**config.mk**
```make
export PLATFORM = ihp-sg13g2
export DESIGN_NAME = demux_reg
export DESIGN_NICKNAME = d
export VERILOG_FILES = /design/src/rtl/demux_reg.sv
export SDC_FILE = /design/constraint.sdc
export NUM_CORES = 1
export LEC_CHECK = 0
export BUFFER_PORTS_ARGS = -buffer_cell sg13g2_buf_2
export CORE_MARGIN = 35
export CORE_UTILIZATION = 59
export CTS_CLUSTER_DIAMETER = 150
export CTS_CLUSTER_SIZE = 5
export DETAILED_ROUTE_END_ITERATION = 10
export GPL_TIMING_DRIVEN = 0
export PLACE_DENSITY = 0.88
export SLEW_MARGIN = 20
export SYNTH_ARGS = -nofsm -noshare
export SYNTH_HDL_FRONTEND = slang
export SYNTH_SLANG_ARGS = --single-unit
```
**constraint.sdc**
```tcl
create_clock -name clk -period 1.7 [get_ports clk]
set_input_delay 0.34 -clock clk [delete_from_list [all_inputs] [get_ports clk]]
set_output_delay 0.34 -clock clk [all_outputs]
set_load 0.01 [all_outputs]
```
**src/rtl/demux_reg.sv**
```systemverilog
// Registered 1-to-10 distributor with sequenced fill of all outputs.
// Optional sticky sel_err with err_clr when DEMUX_ERR_STICKY_EN is defined.
//
// Ports:
//   clk, rst          rising-edge clock, synchronous active-high reset
//   din, sel, wr_en   write data, destination index (0..9), write request
//   rdy               high while IDLE; writes/fills are only accepted then
//   fill_start        start sweep writing fill_val into d0..d9
//   fill_val          fill value, captured when fill_start is accepted
//   d0..d9            held outputs
//   upd               one-hot strobe, bit k high the cycle after d_k changed
//   sel_err           accepted write had sel >= 10
//   err_clr           clears sticky sel_err (DEMUX_ERR_STICKY_EN only)
module demux_reg #(
  parameter int              WIDTH   = 9,
  parameter logic [WIDTH-1:0] RST_VAL = '0
) (
  input  logic             clk,
  input  logic             rst,
  input  logic [WIDTH-1:0] din,
  input  logic [3:0]       sel,
  input  logic             wr_en,
  output logic             rdy,
  input  logic             fill_start,
  input  logic [WIDTH-1:0] fill_val,
  output logic [WIDTH-1:0] d0,
  output logic [WIDTH-1:0] d1,
  output logic [WIDTH-1:0] d2,
  output logic [WIDTH-1:0] d3,
  output logic [WIDTH-1:0] d4,
  output logic [WIDTH-1:0] d5,
  output logic [WIDTH-1:0] d6,
  output logic [WIDTH-1:0] d7,
  output logic [WIDTH-1:0] d8,
  output logic [WIDTH-1:0] d9,
  output logic [9:0]       upd,
  output logic             sel_err
`ifdef DEMUX_ERR_STICKY_EN
  ,
  input  logic             err_clr
`endif
);

  localparam logic IDLE  = 1'b0;
  localparam logic SWEEP = 1'b1;
  localparam logic [3:0] LAST = 4'd9;

  logic             state;
  logic [3:0]       idx;
  logic [WIDTH-1:0] cap;
  logic [WIDTH-1:0] d_q [10];

  logic             accept;
  logic             sel_ok;
  logic             bad_wr;
  logic [9:0]       wr_oh;
  logic [9:0]       sw_oh;
  logic [9:0]       upd_nxt;
  logic [WIDTH-1:0] wdata;
  logic             err_nxt;

  assign rdy    = (state == IDLE);
  assign accept = wr_en & rdy;
  assign sel_ok = (sel < 4'd10);
  assign bad_wr = accept & ~sel_ok;

  // At most one destination per cycle: a sweep step and a
  // write can never coincide since writes need IDLE.
  always_comb begin
    wr_oh   = '0;
    sw_oh   = '0;
    upd_nxt = '0;
    wdata   = din;
    if (accept && sel_ok) begin
      wr_oh = 10'd1 << sel;
    end
    if (idx <= LAST) begin
      sw_oh = 10'd1 << idx;
    end
    if (state == SWEEP) begin
      upd_nxt = sw_oh;
      wdata   = cap;
    end else begin
      upd_nxt = wr_oh;
    end
  end

`ifdef DEMUX_ERR_STICKY_EN
  // A fresh error in the clearing cycle wins.
  assign err_nxt = bad_wr | (sel_err & ~err_clr);
`else
  assign err_nxt = bad_wr;
`endif

  always_ff @(posedge clk) begin
    if (rst) begin
      state   <= IDLE;
      idx     <= '0;
      cap     <= '0;
      upd     <= '0;
      sel_err <= 1'b0;
      for (int k = 0; k < 10; k++) begin
        d_q[k] <= RST_VAL;
      end
    end else begin
      upd     <= upd_nxt;
      sel_err <= err_nxt;
      for (int k = 0; k < 10; k++) begin
        if (upd_nxt[k]) begin
          d_q[k] <= wdata;
        end
      end
      unique case (state)
        IDLE: begin
          if (fill_start) begin
            cap   <= fill_val;
            idx   <= '0;
            state <= SWEEP;
          end
        end
        SWEEP: begin
          if (idx == LAST) begin
            idx   <= '0;
            state <= IDLE;
          end else begin
            idx <= idx + 4'd1;
          end
        end
        default: begin
          state <= IDLE;
        end
      endcase
    end
  end

  assign d0 = d_q[0];
  assign d1 = d_q[1];
  assign d2 = d_q[2];
  assign d3 = d_q[3];
  assign d4 = d_q[4];
  assign d5 = d_q[5];
  assign d6 = d_q[6];
  assign d7 = d_q[7];
  assign d8 = d_q[8];
  assign d9 = d_q[9];

endmodule

```
# Word-level counts from Yosys, hierarchy flattened
# Memory sizes are Yosys's and may differ from the RTL's.
# Cells that the tools add are included.
# totals
regBits,25
mem_bits_rw,90
inputBits,26
output_inout_bits,102
wordCells,81
n_memories,1
# op_classes
addsub,1
n_lt_le_gt_ge,2
eq_ne,2
n_shift,2
mux,52
bitwise_logic,14
n_reduce_logical,2
# memory_table
memory,depth,word_bits,read_ports,rd_clocked_by_memory_dff,wr,line,source
d_q,10,9,10,0,10,51,logic [WIDTH-1:0] d_q [10];
# ops
operator,n
9-bit 2-to-1 mux,11
1-bit 2-to-1 mux,34
10-bit 2-to-1 mux,3
"1-bit by 4-bit left shift with 10-bit output, first input constant",2
1-bit OR,10
4-bit 2-to-1 mux,2
4-bit one-hot mux with 2 select lines,1
"4-bit by 1-bit adder with 4-bit output, second input constant",1
"4-bit == test, second input constant",1
"4-bit less-or-equal comparator, second input constant",1
"4-bit less-than comparator, second input constant",1
1-bit bitwise AND,2
"2-bit by 1-bit != test with 1-bit output, second input constant",1
1-bit NOT,2
1-bit one-hot mux with 2 select lines,1
2-bit AND reduction,1
1-bit logical AND,1

# Longest topological paths before layout
# Gate-level depths: netlist of the first run.
# logic_depth
ltp_word,9
depth_mapped,6
depth_no_buf,4

# Least setup slack after synthesis of the first run
# OpenSTA, ideal clock, no wires.
# synth_path
path_type,input port to flip-flop
from,input sel[2]
to,memory d_q[9][0]
setup_ns,0.123
arrival_time_ns,0.902
required_ns,1.577
setup_slack_ns,0.674
path_stages,5
n_path_buf,1
path_cell_list,nand2b_2 > nor3_2 > a21oi_1 > buf_8 > mux2_2
# synth_rtl
element,line,source
start: declaration,21,"input logic [3:0] sel,"
end: declaration,51,

# Worst setup path in the final report of the first run
# layout_path
from,register state
to,output rdy
# layout_via
elab_chain_len,1
# layout_lines
element,line,source
start: declaration,48,logic state;
start signal: assignment,97,state <= IDLE;
start signal: assignment,118,state <= SWEEP;
start signal: assignment,124,state <= IDLE;
1-bit NOT (no line),n/a,
end: declaration,23,"output logic rdy,"
# Every way passes these cells.

==> impl_metrics.csv, run 1 <==
group,metric,value,unit
cells_and_area,instances_no_fill,787,
global_route,gr-total-overflow,0,
synthesis,ys_seq_area_frac,0.5772,
route,wl_per_cell,31.34,um
place,placed_area,12010,um^2
cells_and_area,diodes,0,
place,place_congestion,0.5462,
route,dr.pass1.iters,4,
timing,worstMarginPinSlew,0.2875,ns
clock_network,h-tree-depth,5,
timing,setup_viol,0,
synthesis,synthTopCellsByArea,"dfrbpq_1, mux2_1, nor2b_1",
die,die_area,39450,um^2
critical_path,startpoint_type,"flop",
synthesis,synth_top_area_share,0.5772,
power,p_leak,296.5,nW
cells_and_area,multiInputGateArea,3587,um^2
min_path,hold_class,"input port to flop",
clock_network,clock_latency,0.43,ns
die,core,15990,um^2
critical_path,cp_cell_sequence,"buf_16 -> buf_2 -> inv_2 -> buf_8 -> buf_2 -> buf_2",
global_route,grt.total_usage,0.08362,
timing,period_minus_slack,1.606,ns
place,numPortBuffers,126,
cells_and_area,stdcell_area,12940,um^2
power,power_density,494.3,nW/um^2
clock_network,cts_root_buffer,"buf_4",
clock_network,postCtsSetupBuffers,0,
die,start_util,0.6106,
timing,drv_fanout,1,
place,dp.cells,725,
die,ios,128,
cells_and_area,fillers,573,
route,via_count,4225,
status,violations,"max-fanout violations",
die,die_x,198.6,um
synthesis,syn_inst,447,
timing,drv_slew,0,
global_route,grt_max_degree,17,
global_route,antenna_found_initial,0,
cells_and_area,area_growth,32.60,%
power,ir_worst_vdd,6.976,mV
die,die_h,198.6,um
route,viasPerCell,5.368,
timing,finClkSkew,0.01303,ns
place,dp_hpwl,19.15,mm
timing,tns,0,ns
timing,relSlewSlack,0.8853,
clock_network,cts_sinks,115,
status,status,"complete, but fails checks",
timing,hold_viol_final,0,
clock_network,tritoncts,"built",
global_route,grt_first_pass_wirelength,35.78,mm
global_route,first_global_vias,4531,
timing,fmax,622.7,MHz
clock_network,clk_pin_slew,0.04,ns
critical_path,slowest_delay,0.22,ns
die,tapCellCount,0,
route,drt_iter0_drc,267,
critical_path,rr_worst_depth,8,
synthesis,yosys_warnings,1,
clock_network,max-clock-path-buffers,3,
synthesis,syn_area_per_cell,21.84,um^2
cells_and_area,nNetsFinal,802,
critical_path,critical_path_arrival,1.27,ns
clock_network,holdBufCountCts,0,
critical_path,endpoint_kind,"output port",
timing,rsz0062_at_grt,"no",
critical_path,crit_type,"flop to output port",
timing,whs,0.08428,ns
cells_and_area,layout-drive-gt1-share,0.3240,
clock_network,cts_buffers,49,
synthesis,synth_area,9761,um^2
synthesis,synth_cell_types,28,
critical_path,critPathSlowestCell,"dfrbpq_2",
route,drc_errors,0,
route,ant_nets,0,
min_path,min_path_cells,3,
job,maxCapViolCount,0,
synthesis,synth_seq_cells,115,
die,placementRows,33,
critical_path,crit_path_frequent_cell,"buf_2",
route,drt-total-wl,24.67,mm
critical_path,reg2reg_slack,0.11,ns
cells_and_area,final_util,0.8097,
critical_path,cp.required,1.36,ns
timing,fin_crit_sh,0.9447,
synthesis,synth_top_area_cell,"dfrbpq_1",
critical_path,worstPathMaxFanout,8,
cells_and_area,ff_latch_area,5636,um^2
## report_power, final
part / total, mW / switching, mW / internal (mW)
Combinational: 0.368 / 0.213 / 0.155
Clock: 2.29 / 0.871 / 1.42
Sequential: 3.74 / 0.0165 / 3.72
Total: 6.40 / 1.10 / 5.30
## state kept, by name, summed over array words and instances (netlist names)
name     flops
state        1
sel_err      1
cap          9
idx          4
d_q         90
upd         10
## metrics by stage
step	total power [mW]	worst slack, ns
final	6.399	0.09401
after global routing	6.567	0.02189
after CTS	6.380	0.02958
after detailed placement	4.136	-0.09271
after global placement	4.100	0.5130
after floorplan	3.994	0.6744
## Yosys cell counts
cell,n
a21oi_1,13
a21oi_2,9
a22oi_1,10
and2_1,3
buf_1,6
buf_16,1
buf_2,2
buf_4,9
buf_8,12
dfrbpq_1,115
inv_1,1
inv_2,1
mux2_1,58
mux2_2,32
nand2_1,39
nand2_2,1
nand2b_1,2
nand2b_2,3
nand3_1,1
nand3b_1,1
nor2_1,19
nor2_2,4
nor2b_1,95
nor3_1,3
nor3_2,1
nor4_1,1
o21ai_1,4
tiehi,1
## kinds of logic (layout without fill, tap and decap cells)
family / Yosys count / in the layout / synth area share
mux: 90 / 90 / 0.1732
buf+inv: 32 / 258 / 0.05465
simple gates: 173 / 173 / 0.1539
flops: 115 / 115 / 0.5772
other cells: 1 / 115 / 0.0007435
compound gates: 36 / 36 / 0.04030
## cell type report
cell class                 count  share of cell area
tie                          115             0.06448
sequential                   115              0.4354
buffer                        30             0.04023
timing repair buffer         164              0.1102
multi-input combinational    299              0.2771
clock buffer                  49             0.06616
inverter                       2           0.0009812
clock inverter                13            0.005467
## worst max-delay path: cells and delay by family (launching register included)
kind / cells / cell delay (ns)
DFF: 1 / 0.22
buffers and inverters: 6 / 0.61
## placed cells by master, fill, tap and decap left out
cell | Yosys | routed
a22oi_1 | 10 | 10
o21ai_1 | 4 | 4
mux2_2 | 32 | 32
nand3_1 | 1 | 1
nand2b_2 | 3 | 3
nand2_1 | 39 | 39
dfrbpq_1 | 115 | 114
nor2b_1 | 95 | 95
dfrbpq_2 | 0 | 1
a21oi_1 | 13 | 13
mux2_1 | 58 | 58
nor2_1 | 19 | 19
inv_2 | 1 | 1
nor3_2 | 1 | 1
nor4_1 | 1 | 1
and2_1 | 3 | 3
buf_2 | 2 | 132
inv_1 | 1 | 14
nor2_2 | 4 | 4
buf_16 | 1 | 1
tiehi | 1 | 115
nor3_1 | 3 | 3
buf_8 | 12 | 28
nand3b_1 | 1 | 1
a21oi_2 | 9 | 9
buf_4 | 9 | 42
nand2b_1 | 2 | 2
nand2_2 | 1 | 1
buf_1 | 6 | 40
## layer usage
layer	global-route usage	vias up	routed length (um)
Metal5	0	-	0
Metal4	0	0	769
Metal3	0.1302	111	10470
Metal2	0.2128	1971	13430
Metal1	-	2143	-
## worst paths after layout
path                                   to                start
hold reg to reg       cap[3]$_SDFFE_PP0P_  cap[3]$_SDFFE_PP0P_
hold / removal        cap[3]$_SDFFE_PP0P_          fill_val[3]
setup / recovery                      rdy     state$_SDFF_PP0_
setup reg to reg  d_q[5][7]$_SDFFCE_PN0P_     state$_SDFF_PP0_
## what timing repair did
action | CTS | global route
endpoints found under the setup margin | 37 | 20
endpoints found under the hold margin | 0 | 0
resized for setup | 4 | 1
Note: power is estimated with default switching activity, not from simulation.
==> run 2: changes to the inputs <==
==> constraint.sdc (replaced) <==
create_clock -name clk -period 1.7 [get_ports clk]
set_input_delay 0.34 -clock clk [delete_from_list [all_inputs] [get_ports clk]]
set_output_delay 0.34 -clock clk [all_outputs]
set_load 0.005 [all_outputs]
==> impl_metrics.csv, run 2 (same netlist as run 1, synthesis figures left out) <==
group,metric,value,unit
timing,drv_slew,0,
clock_network,h-tree-depth,5,
clock_network,cts_resized,4,
power,p_sw_frac,0.1717,
route,drt_iter0_drc,305,
timing,drv_fanout,1,
die,die_area,39450,um^2
die,die_x,198.6,um
global_route,use_metal3,0.1302,
timing,relSlewSlack,0.8736,
power,power_density,494.1,nW/um^2
clock_network,postCtsSetupBuffers,0,
cells_and_area,mostFrequentLayoutCells,"buf_2, tiehi, dfrbpq_1",
cells_and_area,instances_no_fill,787,
clock_network,clk_pin_slew,0.04,ns
status,status,"complete, but fails checks",
place,dp.cells,725,
die,core,15990,um^2
critical_path,cp.required,1.36,ns
timing,rsz0062_at_grt,"no",
timing,finClkSkew,0.01476,ns
route,drc_errors,0,
cells_and_area,layout-drive-gt1-share,0.3253,
cells_and_area,final_util,0.8098,
die,tapCellCount,0,
global_route,grt_first_pass_wirelength,35.78,mm
cells_and_area,nNetsFinal,802,
route,wl_per_cell,31.42,um
global_route,gr-total-overflow,0,
route,viasPerCell,5.437,
power,p_sw,1.098,mW
clock_network,clock_latency,0.43,ns
status,violations,"max-fanout violations",
power,seqPwrFrac,0.585,
cells_and_area,largest_reg_flops,90,
timing,tns,0,ns
critical_path,crit_type,"flop to output port",
clock_network,cts_buffers,49,
timing,fmax,626.5,MHz
critical_path,worstPathMaxFanout,8,
die,placementRows,33,
power,p_int,5.298,mW
global_route,grt_max_degree,17,
route,ant_nets,0,
cells_and_area,reg_top3,"d_q: 90 flops, upd: 10 flops, cap: 9 flops",
clock_network,cts_root_buffer,"buf_4",
place,dp_hpwl,19.15,mm
cells_and_area,diodes,0,
route,drt-total-wl,24.73,mm
power,p_comb_frac,0.057,
timing,worstMarginPinSlew,0.3169,ns
die,die_h,198.6,um
cells_and_area,final_common_cell,"buf_2",
global_route,first_global_vias,4531,
route,via_count,4279,
cells_and_area,area_growth,32.62,%
critical_path,critical_path_arrival,1.26,ns
global_route,grt-busiest-layer,"Metal2",
timing,setup_viol,0,
global_route,grt.total_usage,0.08362,
route,dr.pass1.iters,4,
clock_network,cts_sinks,115,
timing,period_minus_slack,1.596,ns
cells_and_area,top_register,"d_q",
power,power_frac_clock,0.358,
clock_network,holdBufCountCts,0,
power,p_leak,296.6,nW
global_route,antenna_found_initial,0,
critical_path,startpoint_type,"flop",
global_route,grt_use_metal2,0.2128,
die,start_util,0.6106,
min_path,hold_class,"input port to flop",
die,ios,128,
clock_network,max-clock-path-buffers,3,
power,ir_worst_vdd,7.007,mV
timing,hold_viol_final,0,
critical_path,endpoint_kind,"output port",
job,maxCapViolCount,0,
timing,fin_crit_sh,0.9389,
place,place_congestion,0.5462,
global_route,grt_util_metal4,0,
clock_network,tritoncts,"built",
place,numPortBuffers,126,
run 2: changes by cell type in the layout (fill, tap and decap cells not counted):
| cell | before | now |
|---|---|---|
| buf_2 | 132 | 133 |
| buf_1 | 40 | 39 |
run 2: worst paths after layout:
path                            start                       to  slack [ns]  cells past startpoint
setup / recovery     state$_SDFF_PP0_                      rdy        0.10                      6
hold / removal            fill_val[0]      cap[0]$_SDFFE_PP0P_        0.09                      3
setup reg to reg     state$_SDFF_PP0_  d_q[4][6]$_SDFFCE_PN0P_        0.13                      8
hold reg to reg   cap[3]$_SDFFE_PP0P_      cap[3]$_SDFFE_PP0P_        0.30                      2
run 2: per-layer routing:
layer   wire (um)  vias to the layer above
Metal1          -                     2142
Metal2      13560                     2012
Metal3      10520                      125
Metal4        651                        0
Metal5          0                        -
run 2: area by class of cell:
type | count | area (um^2)
inverter | 2 | 12.70
tie | 115 | 834.6
buffer | 30 | 520.7
fill | 573 | 3041
clock buffer | 49 | 856.4
multi-input combinational | 299 | 3587
timing repair buffer | 164 | 1428
sequential | 115 | 5636
clock inverter | 13 | 70.76
run 2: power by group through the flow:
stage / clock, mW / sequential [mW] / combinational (mW)
5_1_grt: 2.43 / 3.74 / 0.392
6_report: 2.29 / 3.74 / 0.362
3_5_place_dp: 0 / 3.78 / 0.350
4_1_cts: 2.28 / 3.74 / 0.354
3_3_place_gp: 0 / 3.78 / 0.316
2_1_floorplan: 0 / 3.78 / 0.210
run 2: worst max-delay path: stages (launching register included):
cell	delay, ns
dfrbpq_2	0.22
buf_16	0.08
buf_2	0.13
inv_2	0.09
buf_8	0.09
buf_2	0.11
buf_2	0.09
run 2: metrics by stage:
stage	area (um^2)	setup WS (ns)	hold slack [ns]	power (mW)
2_1_floorplan	10590	0.6744	0.2754	3.987
3_3_place_gp	11730	0.5130	0.2863	4.093
3_5_place_dp	12010	-0.09271	0.2924	4.129
4_1_cts	12940	0.03763	0.07183	6.373
5_1_grt	12950	0.02881	0.06557	6.560
6_report	12950	0.1039	0.08502	6.396
